==> config.mk <==
export PLATFORM = asap7
export DESIGN_NAME = hazard_scoreboard
export DESIGN_NICKNAME = d
export VERILOG_FILES = /design/src/rtl/hazard_scoreboard.sv
export SDC_FILE = /design/constraint.sdc
export NUM_CORES = 1
export LEC_CHECK = 0
export ABC_CLOCK_PERIOD_IN_PS = 880
export CORE_MARGIN = 1
export CORE_UTILIZATION = 45
export CORNER = TC
export CTS_CLUSTER_SIZE = 40
export DETAILED_ROUTE_END_ITERATION = 10
export DONT_BUFFER_PORTS = 1
export GPL_TIMING_DRIVEN = 0
export PLACE_DENSITY = 0.62
export SETUP_SLACK_MARGIN = 10.0
export SYNTH_ARGS = -nofsm -noshare
export SYNTH_HDL_FRONTEND = slang
export SYNTH_SLANG_ARGS = --single-unit
==> constraint.sdc <==
# times in ps, capacitances in fF
create_clock -name clk -period 880 [get_ports clk]
set_clock_uncertainty 15 [all_clocks]
set_input_delay 0 -clock clk [delete_from_list [all_inputs] [get_ports clk]]
set_output_delay 0 -clock clk [all_outputs]
set_load 5 [all_outputs]
==> src/rtl/hazard_scoreboard.sv <==
// Stall/forward controller for the 5-stage pipeline: age-ordered writer scoreboard (E..W)
// plus an MDU busy counter, evaluated against the instruction currently in D.
module hazard_scoreboard #(
    parameter int NSTAGE   = 3,
    parameter int AW       = 5,
    parameter int TW       = 2,
    parameter int MULT_LAT = 5,
    parameter int DIV_LAT  = 10,
    parameter int FW       = 2
) (
    input  logic          clk,
    input  logic          reset,
    input  logic          d_valid,
    input  logic [AW-1:0] d_rs,
    input  logic [AW-1:0] d_rt,
    input  logic [TW-1:0] d_tuse_rs,
    input  logic [TW-1:0] d_tuse_rt,
    input  logic [AW-1:0] d_wa,
    input  logic [TW-1:0] d_tnew,
    input  logic          d_md,
    input  logic          d_div,
    input  logic          d_mhl,
    input  logic          flush,
    output logic          stall,
    output logic [FW-1:0] fwd_rs_sel,
    output logic [FW-1:0] fwd_rt_sel,
    output logic          md_busy
);

    localparam int MCW = $clog2(DIV_LAT + 1);
    localparam logic [TW-1:0] TUSE_NONE = '1;

    logic [NSTAGE-1:0] v_reg;
    logic [AW-1:0]     wa_reg   [NSTAGE];
    logic [TW-1:0]     tnew_reg [NSTAGE];
    logic [MCW-1:0]    md_cnt_reg;

    logic [NSTAGE-1:0] match_rs;
    logic [NSTAGE-1:0] match_rt;

    logic          hit_rs, hit_rt;
    logic [TW-1:0] tnew_rs, tnew_rt;
    logic [FW-1:0] sel_rs, sel_rt;
    logic          stall_rs, stall_rt, stall_md;
    logic          md_issue;

    function automatic logic [TW-1:0] sat_dec(input logic [TW-1:0] t);
        return (t == '0) ? '0 : t - 1'b1;
    endfunction

    genvar gi;
    generate
        for (gi = 0; gi < NSTAGE; gi++) begin : g_match
            assign match_rs[gi] = v_reg[gi] && (wa_reg[gi] == d_rs) && (d_rs != '0);
            assign match_rt[gi] = v_reg[gi] && (wa_reg[gi] == d_rt) && (d_rt != '0);
        end
    endgenerate

    // Scan oldest to youngest so the youngest matching writer is the one left standing.
    always_comb begin
        hit_rs  = 1'b0;
        tnew_rs = '0;
        sel_rs  = '0;
        hit_rt  = 1'b0;
        tnew_rt = '0;
        sel_rt  = '0;
        for (int k = NSTAGE - 1; k >= 0; k--) begin
            if (match_rs[k]) begin
                hit_rs  = 1'b1;
                tnew_rs = tnew_reg[k];
                sel_rs  = FW'(k + 1);
            end
            if (match_rt[k]) begin
                hit_rt  = 1'b1;
                tnew_rt = tnew_reg[k];
                sel_rt  = FW'(k + 1);
            end
        end
    end

    assign stall_rs = (d_tuse_rs != TUSE_NONE) && hit_rs && (tnew_rs > d_tuse_rs);
    assign stall_rt = (d_tuse_rt != TUSE_NONE) && hit_rt && (tnew_rt > d_tuse_rt);
    assign stall_md = d_valid && (d_md || d_mhl) && (md_cnt_reg != '0);
    assign stall    = d_valid && (stall_rs || stall_rt || stall_md);

    assign fwd_rs_sel = (hit_rs && (tnew_rs == '0)) ? sel_rs : '0;
    assign fwd_rt_sel = (hit_rt && (tnew_rt == '0)) ? sel_rt : '0;

    assign md_busy  = (md_cnt_reg != '0);
    assign md_issue = d_valid && d_md && !stall && !flush;

    always_ff @(posedge clk or negedge reset) begin
        if (!reset) begin
            v_reg      <= '0;
            md_cnt_reg <= '0;
            for (int k = 0; k < NSTAGE; k++) begin
                wa_reg[k]   <= '0;
                tnew_reg[k] <= '0;
            end
        end else begin
            // A stalled or flushed D instruction enters E as a bubble.
            v_reg[0]    <= d_valid && !stall && !flush && (d_wa != '0);
            wa_reg[0]   <= d_wa;
            tnew_reg[0] <= d_tnew;
            for (int k = 1; k < NSTAGE; k++) begin
                v_reg[k]    <= v_reg[k-1] && (!flush || (k == NSTAGE - 1));
                wa_reg[k]   <= wa_reg[k-1];
                tnew_reg[k] <= sat_dec(tnew_reg[k-1]);
            end
            // Reload only from idle so the counter can never wrap or be cut short.
            if (md_issue && (md_cnt_reg == '0)) begin
                md_cnt_reg <= d_div ? MCW'(DIV_LAT) : MCW'(MULT_LAT);
            end else if (md_cnt_reg != '0) begin
                md_cnt_reg <= md_cnt_reg - 1'b1;
            end
        end
    end

endmodule

After elaboration in Yosys (flattened, before gate mapping)
Cells that the tools add are included.
{"block": "op_classes", "addsub": 3, "order_cmp": 2, "n_eq_ne": 8, "muxes": 25, "n_reduce_logical": 44}
{"cell": "2-bit 2-to-1 mux", "count": 16}
{"cell": "5-bit == test", "count": 6}
{"cell": "1-bit logical AND", "count": 29}
{"cell": "5-bit nonzero test", "count": 3}
{"cell": "4-bit 2-to-1 mux", "count": 3}
{"cell": "2-bit logical NOT", "count": 4}
{"cell": "1-bit 2-to-1 mux", "count": 6}
{"cell": "2-bit greater-than comparator", "count": 2}
{"cell": "4-bit logical NOT", "count": 1}
{"cell": "2-bit != test, second input constant", "count": 2}
{"cell": "4-bit nonzero test", "count": 1}
{"cell": "2-bit by 1-bit subtractor with 2-bit output, second input constant", "count": 2}
{"cell": "4-bit by 1-bit subtractor with 4-bit output, second input constant", "count": 1}
{"cell": "1-bit logical OR", "count": 3}
{"cell": "1-bit logical NOT", "count": 2}
{"cell": "2-bit nonzero test", "count": 1}
{"block": "totals", "ff_bits": 28, "inputBits": 28, "out_inout_bits": 6, "elab_cells": 90}

Logic depth before layout (Yosys ltp)
Gate-level depths: netlist of run 1.
{"block": "logic_depth", "depth_word": 16, "depth_mapped": 8, "ltp_nobuf": 8}

Worst setup path after synthesis of run 1
OpenSTA, ideal clock, no wires.
{"block": "synth_path", "path_type": "reg-to-reg", "from": "register wa_reg[10] (netlist name)", "to": "register md_cnt_reg[2]", "setup_ps": 27.8, "t_arrival_ps": 302.8, "required_ps": 837.2, "slack_ps": 534.4, "path_stages_with_launch": 9, "n_path_buf": 0, "synth_period_minus_slack_ps": 345.6, "cell_sequence": "DFFASRHQNx1 -> XOR2x2 -> AND4x1 -> AND4x2 -> AOI211x1 -> OA211x2 -> OA31x2 -> AND3x2 -> AOI211x1"}
{"block": "synth_via", "elab_chain_cells": 14, "elab_cells_between_ends": 25, "cone_classes": "2 x order compare; 2 x eq/ne; 5 x mux; 16 x reduce/logical"}
{"item": "start, declared", "line": "34", "source": "logic [AW-1:0] wa_reg [NSTAGE];"}
{"item": "start signal, assigned by index", "line": "107", "source": "wa_reg[k] <= wa_reg[k-1];"}
{"item": "5-bit == test, on equally long branches", "line": "54, 55"}
{"item": "1-bit logical AND, on equally long branches (2 in series)", "line": "54, 55"}
{"item": "2-bit 2-to-1 mux, or another cell as far along", "line": "68", "source": "if (match_rs[k]) begin"}
{"item": "2-bit greater-than comparator, or another cell as far along", "line": "81", "source": "assign stall_rs = (d_tuse_rs != TUSE_NONE) && hit_rs && (tnew_rs > d_tuse_rs);"}
{"item": "1-bit logical AND, on equally long branches", "line": "81, 82"}
{"item": "1-bit logical OR (*) (2 in series)", "line": "84", "source": "assign stall = d_valid && (stall_rs || stall_rt || stall_md);"}
{"item": "1-bit logical AND (*)", "line": "84"}
{"item": "1-bit logical NOT (*)", "line": "90", "source": "assign md_issue = d_valid && d_md && !stall && !flush;"}
{"item": "1-bit logical AND (*) (2 in series)", "line": "90"}
{"item": "1-bit logical AND (*)", "line": "111", "source": "if (md_issue && (md_cnt_reg == '0)) begin"}
{"item": "4-bit 2-to-1 mux or 2-bit nonzero test (tied branches)"}
{"item": "end signal, assigned", "line": "112", "source": "md_cnt_reg <= d_div ? MCW'(DIV_LAT) : MCW'(MULT_LAT);"}
{"item": "end signal, assigned", "line": "114", "source": "md_cnt_reg <= md_cnt_reg - 1'b1;"}
{"item": "end, declared", "line": "36", "source": "logic [MCW-1:0] md_cnt_reg;"}
Mark *: on every way between the ends. The rest lies on a longest branch, timed or not.
A chain may end at the register's enable or synchronous reset.

Final worst setup path of run 1
{"block": "layout_path", "from": "register wa_reg[10] (netlist name)", "to": "register md_cnt_reg[1]"}
Same word-level chain as after synthesis.

==> results of run 1 <==
-- through the flow --
step | area (um2) | hold slack, ps | cells
CTS | 33.1 | 7.34 | 316
floorplan | 26.1 | -36.2 | 187
finish | 33.1 | 4.98 | 316
detailed placement | 27.6 | -35.6 | 241
global route | 33.1 | 6.45 | 316
global placement | 27.6 | -35.4 | 241
-- where the power goes --
part	internal [W]	total (W)	switching, W
clock network	0.00000407	0.0000158	0.0000117
registers	0.0000344	0.0000386	0.00000421
logic	0.0000204	0.0000368	0.0000163
-- final cells by class --
class	count	area, um2
Fill cell	276	20.8
Multi-Input combinational cell	108	13.2
Sequential cell	28	10.6
Timing Repair Buffer	71	5.18
Tap cell	54	1.57
Tie cell	28	1.22
Inverter	23	1.01
Clock buffer	3	0.219
Clock inverter	1	0.0729
-- cell families (layout without fill, tap and decap cells) --
logic type,after synthesis,in the layout
and+or+nand+nor,52,52
buffers and inverters,23,98
AOI/OAI and AO/OA,28,28
other,1,28
xor gates and xnor gates,27,27
DFF,28,28
adders and majority gates,1,1
-- metal layers --
layer / vias up / part of all wire / global-route usage
M1: 721 / - / -
M2: 961 / 0.33 / 0.157
M3: 111 / 0.52 / 0.175
M4: 24 / 0.093 / 0.0217
M5: 0 / 0.056 / 0.0275
M6: 0 / 0 / 0
M7: - / 0 / 0
-- repair_timing --
item                                    CTS  global route
endpoints found under the hold margin    41             0
endpoints found under the setup margin    0             0
hold buffers                             71             0
-- cells in the final DEF (no fill, tap or decap), types with 5 or more instances in the layout --
master,synthesis,final
XOR2x2,21,21
AND3x1,10,10
NOR2x1,6,6
NAND2x1,5,5
AND4x1,7,7
TIEHIx1,1,28
AND2x2,5,5
DFFASRHQNx1,28,28
XNOR2x2,6,6
BUFx2,0,74
AO21x1,6,6
INVx1,23,23
OA21x2,6,6
-- critical path: cells and delay by family (launching register included) --
kind                   cells  cell delay [ps]
AO/OA/AOI/OAI              4              103
XOR/XNOR                   1               42
buffers and inverters      3               58
flip-flops                 1               82
AND/OR/NAND/NOR            3              103
-- worst paths after layout --
check / start / end / slack, ps / depth (start not counted)
worst max-delay path: wa_reg[10] / md_cnt_reg[1] / 462 / 11
worst min-delay path: reset / wa_reg[9] / 5 / 5
worst max register to register: wa_reg[10] / md_cnt_reg[1] / 462 / 11
worst min register to register: v_reg[1] / v_reg[2] / 36 / 1
max in group asynchronous: reset / tnew_reg[1] / 814 / 5
min in group clk: d_tnew[1] / tnew_reg[5] / 8 / 6
==> flow_summary_export.csv, run 1 <==
group,metric,value,unit
route,via_per_inst,5.75,
timing,worst_slew_margin_rel,0.624,
clocking,insertion_delay,53,ps
route,ant_nets,0,
power,finalPower,0.0000912,W
route,wl_per_cell,1.70,um
synth,yosys.area.top_type,"DFFASRHQNx1",
placed_design,numPortBuffers,0,
route,drt_first_iter_violations,34,
setup_path,cpPeakStageDelay,82,ps
global_routing,grt_usage,0.0789,
synth,yosysMostFrequentCell,"DFFASRHQNx1",
placed_design,routabilityCongestion,0.531,
setup_path,worstSetupStartpointType,"flop",
power,leakagePower,22.8,nW
floorplanning,start_util,0.461,
timing,setup_viol,0,
timing,finalMaxSlewViolations,0,
clocking,cts.htree.levels,1,
synth,yosysWarnings,1,
synth,yosysUniqueCellTypes,32,
cells_and_area,fin_nets,291,
timing,worstMarginPinSlew,120,ps
synth,synth_compound_area_frac,0.138,
synth,synth_ff_type,"DFFASRHQNx1",
setup_path,critPathSlowestCell,"DFFASRHQNx1",
floorplanning,die_y,9.44,um
floorplanning,fp.dieArea,89.0,um2
route,wl_m3,278,um
cells_and_area,antenna_cells,0,
synth,synthCells,160,
placed_design,dp_hpwl,374,um
route,vias,1817,
clocking,cts_made_buffers,3,
cells_and_area,syn2layout_area_growth,33.0,%
route,wirelength_m2,177,um
floorplanning,core,53.9,um2
floorplanning,io_pins,34,
hold_path,min_path_type,"primary input to async pin",
timing,fin_setup_tns,0,ps
route,dr.pass1.iters,3,
synth,synth_fa_ha_area_frac,0.00527,
synth,post_synth_most_frequent_cells,"28 x DFFASRHQNx1, 23 x INVx1, 21 x XOR2x2",
clocking,cts_buffer_depth,2,
floorplanning,dieWidth,9.44,um
timing,rsz0062_at_grt,"false",
floorplanning,rows,27,
global_routing,grt_overflow,0,
power,powerDensity,2750,nW/um2
timing,timing.final.ws_setup,462,ps
global_routing,grt_pass1_vias,1875,
setup_path,crit_top_cell,"BUFx2",
clocking,clock_sinks,28,
route,route.m4.wl,50,um
setup_path,end_kind,"flop",
outcome,status,"complete, no violations",
setup_path,worstPathRequired,904,ps
route,drt-total-wl,537,um
synth,yosys-top-cells-area,"DFFASRHQNx1 43%, XOR2x2 14%, INVx1 4.0%",
cells_and_area,fin_util,0.614,
clocking,tritoncts,"built",
clocking,post_cts_resized,0,
route,remaining_drc_errors,0,
timing,period_needed,418,ps
global_routing,grt_first_pass_wirelength,876,um
synth,ys_ff_latch,28,
timing,hold_violations,0,
timing,finalCritPeriodShare,0.475,
synth,synth.top_cell.area_share,0.426,
setup_path,arrival,442,ps
synth,yosysSeqAreaShare,0.426,
cells_and_area,drive_above_1_share,0.485,
placed_design,preCtsSetupSlack,519,ps
setup_path,critPathKind,"flop to flop",
setup_path,crit_fanout,6,
synth,syn_area,24.9,um2
power,irDropWorstVdd,766,uV
clocking,clk_pin_slew,50,ps
synth,ys_async_sr_fraction,1.00,
synth,synthXorXnorAreaFrac,0.174,
run,maxCapViolCount,0,
global_routing,grt_start_max_net_pins,29,
clocking,cts_setup_buffers,0,
synth,synth.avg_cell_area,0.156,um2
cells_and_area,largest_reg_flops,15,
clocking,cts_root_buffer,"BUFx2",
synth,yosys.area_share.simple,0.214,
synth,synth_comb_area_leader,"simple AND/OR/NAND/NOR gates",
setup_path,path_cells,"XOR2x2, AND4x1, AND4x2, AO21x1, OA211x2, OA31x2, AND3x2, BUFx2, BUFx2, AO21x2, BUFx2",
timing,timing.fmax,2390,MHz
Power figures use the tool's default switching activity.
==> inputs of run 2 (changes only) <==
--- a/config.mk
+++ b/config.mk
@@ -5,7 +5,7 @@
 export SDC_FILE = /design/constraint.sdc
 export NUM_CORES = 1
 export LEC_CHECK = 0
-export ABC_CLOCK_PERIOD_IN_PS = 880
+export ABC_CLOCK_PERIOD_IN_PS = 410
 export CORE_MARGIN = 1
 export CORE_UTILIZATION = 45
 export CORNER = TC
==> constraint.sdc (replaced) <==
# times in ps, capacitances in fF
create_clock -name clk -period 410 [get_ports clk]
set_clock_uncertainty 15 [all_clocks]
set_input_delay 0 -clock clk [delete_from_list [all_inputs] [get_ports clk]]
set_output_delay 0 -clock clk [all_outputs]
set_load 5 [all_outputs]
==> run 2 against run 1 <==
Effect of this change:
- sequential share of layout area fell by 1.1 points
- worst hold slack got worse by 1.7 ps
- highest routed layer unchanged
- largest power group unchanged
- clock power up 120%
- global-route usage grew 0.12 points
==> flow_summary_export.csv, run 2 (synthesis results as in run 1) <==
group,metric,value,unit
route,via_per_inst,5.74,
route,vias,1883,
setup_path,crit_fanout,4,
cells_and_area,mostFrequentLayoutCell,"BUFx2",
route,wl_per_cell,1.70,um
floorplanning,fp.dieArea,89.0,um2
setup_path,end_kind,"primary output",
clocking,cts_made_buffers,3,
cells_and_area,syn2layout_area_growth,37.6,%
setup_path,critPathKind,"flop to primary output",
clocking,cts_root_buffer,"BUFx2",
timing,worstMarginPinSlew,121,ps
route,wirelength_m2,191,um
global_routing,grt_pass1_vias,1934,
cells_and_area,largest_reg_flops,15,
global_routing,grt_overflow,0,
global_routing,grt_start_max_net_pins,29,
cells_and_area,fillers,279,
timing,rsz0062_at_grt,"true",
floorplanning,io_pins,34,
cells_and_area,instances_no_fill,328,
setup_path,worstSetupStartpointType,"flop",
clocking,cts_buffer_depth,2,
outcome,status,"complete, no violations",
route,wl_m3,285,um
timing,finalMaxSlewViolations,0,
run,maxCapViolCount,0,
timing,hold_violations,0,
power,leakagePower,24.2,nW
placed_design,dp_hpwl,374,um
power,irDropWorstVdd,1430,uV
route,ant_nets,0,
hold_path,holdPathStages,6,
clocking,insertion_delay,53,ps
route,drt-total-wl,558,um
timing,fin_setup_tns,0,ps
placed_design,numPortBuffers,0,
timing,setup_viol,0,
floorplanning,rows,27,
placed_design,routabilityCongestion,0.531,
cells_and_area,final_cell_mix,"75 x BUFx2, 28 x DFFASRHQNx1, 28 x TIEHIx1",
route,dr.pass1.iters,4,
timing,timing.final.ws_setup,16.6,ps
floorplanning,dieWidth,9.44,um
power,powerDensity,5720,nW/um2
route,remaining_drc_errors,0,
setup_path,r2r_cells,11,
cells_and_area,drive_above_1_share,0.522,
clocking,clk_pin_slew,51,ps
clocking,cts.htree.levels,1,
route,drt_first_iter_violations,36,
cells_and_area,antenna_cells,0,
clocking,tritoncts,"built",
floorplanning,die_y,9.44,um
hold_path,min_path_type,"primary input to flop",
timing,fin_hold_ws,3.26,ps
placed_design,preCtsSetupSlack,49.4,ps
placed_design,placed_cells,241,
global_routing,grt_usage,0.0801,
setup_path,arrival,378,ps
clocking,clock_sinks,28,
cells_and_area,fin_nets,303,
cells_and_area,fin_util,0.635,
timing,timing.fmax,2540,MHz
timing,worst_slew_margin_rel,0.623,
setup_path,worstPathRequired,395,ps
timing,finalCritPeriodShare,0.960,
timing,period_needed,393,ps
route,route.m4.wl,50,um
global_routing,grt_first_pass_wirelength,889,um
floorplanning,start_util,0.461,
floorplanning,core,53.9,um2
==> run 2: cell count changes in the layout (fill, tap and decap cells not counted), sizes merged <==
cell,before,now
BUF,74,86
==> run 2: area by class of cell <==
cell class              instances  area [um2]  area share
well taps                      54        1.57      0.0460
multi-input cells             108        13.3       0.389
clock buffers                   3       0.219     0.00639
flip-flops and latches         28        10.6       0.310
tie cells                      28        1.22      0.0358
repair buffers                 83        6.21       0.181
clock inverters                 1      0.0729     0.00213
inverters                      23        1.01      0.0294
==> run 2: timing repair <==
action | in CTS | in global routing
gates cloned | 0 | 0
endpoints found under the setup margin | 1 | 5
resized for setup | 1 | 5
pin swaps | 1 | 10
setup buffers | 4 | 5
hold endpoints to repair | 41 | 3
hold buffers | 73 | 2
==> run 2: path summary, 6_finish.rpt <==
kind                             from            end  slack (ps)
min reg2reg                  v_reg[1]       v_reg[2]          38
min in group asynchronous       reset     wa_reg[14]           5
max in group asynchronous       reset    tnew_reg[1]         344
min                             d_mhl       v_reg[0]           3
max                        wa_reg[12]          stall          17
max reg2reg                wa_reg[11]  md_cnt_reg[2]          17
==> run 2: metrics by stage <==
| stage | power [W] | cell area, um2 |
|---|---|---|
| final | 0.000196 | 34.2 |
| after global routing | 0.000203 | 34.2 |
| after CTS | 0.000192 | 33.7 |
| after floorplan | 0.000137 | 26.1 |
| after global placement | 0.000141 | 27.6 |
| after detailed placement | 0.000142 | 27.6 |
==> run 2: where the power goes <==
part | internal [W] | switching [W] | leakage [nW] | total (W)
clock | 0.00000874 | 0.0000255 | 0.281 | 0.0000342
sequential | 0.0000738 | 0.00000867 | 4.79 | 0.0000825
combinational | 0.0000436 | 0.0000355 | 19.2 | 0.0000791
==> run 2: worst max-delay path: stages, from the launching register on <==
cell,delay [ps]
DFFASRHQNx1,77
XNOR2x2,40
OR4x1,46
NOR2x1,26
AND2x2,30
AO21x1,18
MAJx2,29
AND3x2,35
NOR2x2,21
==> run 2: layer usage <==
metal / part of all wire / up-vias / GRT usage
M4: 0.090 / 26 / 0.0227
M1: - / 745 / -
M7: 0 / - / 0
M5: 0.056 / 0 / 0.0256
M2: 0.34 / 1002 / 0.157
M3: 0.51 / 110 / 0.181
M6: 0 / 0 / 0
==> inputs of run 3 (changes only) <==
--- a/config.mk
+++ b/config.mk
@@ -5,15 +5,15 @@
 export SDC_FILE = /design/constraint.sdc
 export NUM_CORES = 1
 export LEC_CHECK = 0
-export ABC_CLOCK_PERIOD_IN_PS = 410
+export ABC_CLOCK_PERIOD_IN_PS = 413
 export CORE_MARGIN = 1
-export CORE_UTILIZATION = 45
+export CORE_UTILIZATION = 62
 export CORNER = TC
 export CTS_CLUSTER_SIZE = 40
 export DETAILED_ROUTE_END_ITERATION = 10
 export DONT_BUFFER_PORTS = 1
 export GPL_TIMING_DRIVEN = 0
-export PLACE_DENSITY = 0.62
+export PLACE_DENSITY = 0.8
 export SETUP_SLACK_MARGIN = 10.0
 export SYNTH_ARGS = -nofsm -noshare
 export SYNTH_HDL_FRONTEND = slang
==> constraint.sdc (replaced) <==
# times in ps, capacitances in fF
create_clock -name clk -period 413 [get_ports clk]
set_clock_uncertainty 15 [all_clocks]
set_input_delay 0 -clock clk [delete_from_list [all_inputs] [get_ports clk]]
set_output_delay 0 -clock clk [all_outputs]
set_load 5 [all_outputs]
==> run 3 against run 2 <==
Effect of this change:
- first-iteration DRC count is 58% higher
- die area shrank 22%
- final area fell by 1.4%
- sequential share of layout area up 0.46 points
- register-to-register slack got worse by 12 ps
- largest power group unchanged
==> flow_summary_export.csv, run 3 (synthesis results as in run 1) <==
group,metric,value,unit
power,leakagePower,24.0,nW
route,drt_first_iter_violations,57,
placed_design,numPortBuffers,0,
timing,finalCritPeriodShare,0.989,
route,drt-total-wl,662,um
clocking,insertion_delay,57,ps
outcome,status,"complete, no violations",
route,route.m4.wl,101,um
hold_path,min_path_type,"primary input to async pin",
floorplanning,fp.dieArea,69.5,um2
cells_and_area,instances_no_fill,317,
clocking,cts.htree.levels,1,
timing,rsz0062_at_grt,"true",
cells_and_area,drive_above_1_share,0.513,
floorplanning,start_util,0.640,
floorplanning,rows,23,
global_routing,grt_usage,0.124,
timing,worstMarginPinSlew,122,ps
setup_path,arrival,446,ps
global_routing,grt_start_max_net_pins,29,
run,maxCapViolCount,0,
route,dr.pass1.iters,3,
timing,hold_violations,0,
timing,fin_setup_tns,0,ps
cells_and_area,largest_reg_flops,15,
route,ant_nets,0,
timing,timing.fmax,2450,MHz
setup_path,worstPathRequired,450,ps
route,maxUsedRoutingLayer,"M5",
placed_design,dp_hpwl,361,um
power,powerDensity,5850,nW/um2
global_routing,grt_overflow,0,
clocking,tritoncts,"built",
route,wl_m3,340,um
setup_path,end_kind,"flop",
route,vias,2089,
cells_and_area,syn2layout_area_growth,35.6,%
setup_path,worstSetupStartpointType,"flop",
route,wirelength_m2,188,um
global_routing,grt_pass1_vias,2005,
route,wl_per_cell,2.09,um
global_routing,grt_first_pass_wirelength,1.04,mm
floorplanning,die_y,8.34,um
route,remaining_drc_errors,0,
cells_and_area,fin_util,0.868,
floorplanning,dieWidth,8.34,um
cells_and_area,fin_nets,300,
setup_path,crit_fanout,6,
power,irDropWorstVdd,2980,uV
route,via_per_inst,6.59,
cells_and_area,mostFrequentLayoutCell,"BUFx2",
floorplanning,io_pins,34,
clocking,clk_pin_slew,52,ps
timing,finalMaxSlewViolations,0,
clocking,cts_buffer_depth,2,
timing,fin_hold_ws,3.10,ps
setup_path,critPathKind,"flop to flop",
cells_and_area,antenna_cells,0,
timing,worst_slew_margin_rel,0.618,
cells_and_area,final_cell_mix,"74 x BUFx2, 28 x DFFASRHQNx1, 28 x TIEHIx1",
timing,period_needed,408,ps
clocking,cts_made_buffers,3,
clocking,cts_root_buffer,"BUFx2",
clocking,clock_sinks,28,
placed_design,routabilityCongestion,0.535,
timing,setup_viol,0,
cells_and_area,fillers,120,
floorplanning,core,38.9,um2
placed_design,placed_cells,233,
power,finalPower,0.000198,W
[run 3: changes by cell type in the layout (fill, tap and decap cells not counted), sizes merged]
cell  previous run  this run
BUF             86        83
[run 3: per-layer routing]
metal,track usage,vias up
M3,0.266,229
M6,0,0
M2,0.249,1093
M7,0,-
M4,0.0454,28
M1,-,739
M5,0.0426,0
[run 3: worst max-delay path, cell delays in order, from the launching register on]
cell and delay [ps]:
DFFASRHQNx1 82, XOR2x2 41, AND4x1 34, AND4x2 48
AOI211x1 22, BUFx3 28, OA211x2 31, OA31x2 30
BUFx3 20, AOI21x1 11, BUFx3 24, NOR3x1 14
[run 3: cell type report]
cell class,instances,area (um2),share of cell area
tap,46,1.34,0.0397
tie,28,1.22,0.0363
inverter,23,1.01,0.0298
clock buffer,3,0.219,0.00648
sequential,28,10.6,0.314
timing repair buffer,80,5.96,0.177
multi-input combinational,108,13.3,0.394
clock inverter,1,0.0729,0.00216
[run 3: repair_timing]
action                                  4_1_cts  5_1_grt
pin swaps                                     0       10
hold buffers                                 70        4
resized for setup                             1        4
endpoints found under the hold margin        41        3
setup buffers                                 4        3
endpoints found under the setup margin        1        4
[run 3: worst paths after layout]
check                      startpoint             to  slack [ps]  depth (start not counted)
max in group asynchronous       reset    tnew_reg[4]         347                          5
min in group clk              d_valid       v_reg[0]           4                          6
hold / removal                  reset      wa_reg[4]           3                          5
setup reg to reg           wa_reg[11]  md_cnt_reg[0]           5                         11
setup / recovery           wa_reg[11]  md_cnt_reg[0]           5                         11
hold reg to reg              v_reg[1]       v_reg[2]          35                          1
[run 3: report_power, final]
part / switching, W / internal (W)
Sequential: 0.00000917 / 0.0000733
Clock: 0.0000261 / 0.00000865
Combinational: 0.0000373 / 0.0000430
[run 3: metrics by stage]
| step | instance area (um2) | setup WS, ps |
|---|---|---|
| after global routing | 33.8 | 1.56 |
| after detailed placement | 27.4 | 49.5 |
| after floorplan | 26.1 | 67.4 |
| final | 33.8 | 4.60 |
| after CTS | 33.2 | 12.0 |
| after global placement | 27.4 | 54.1 |
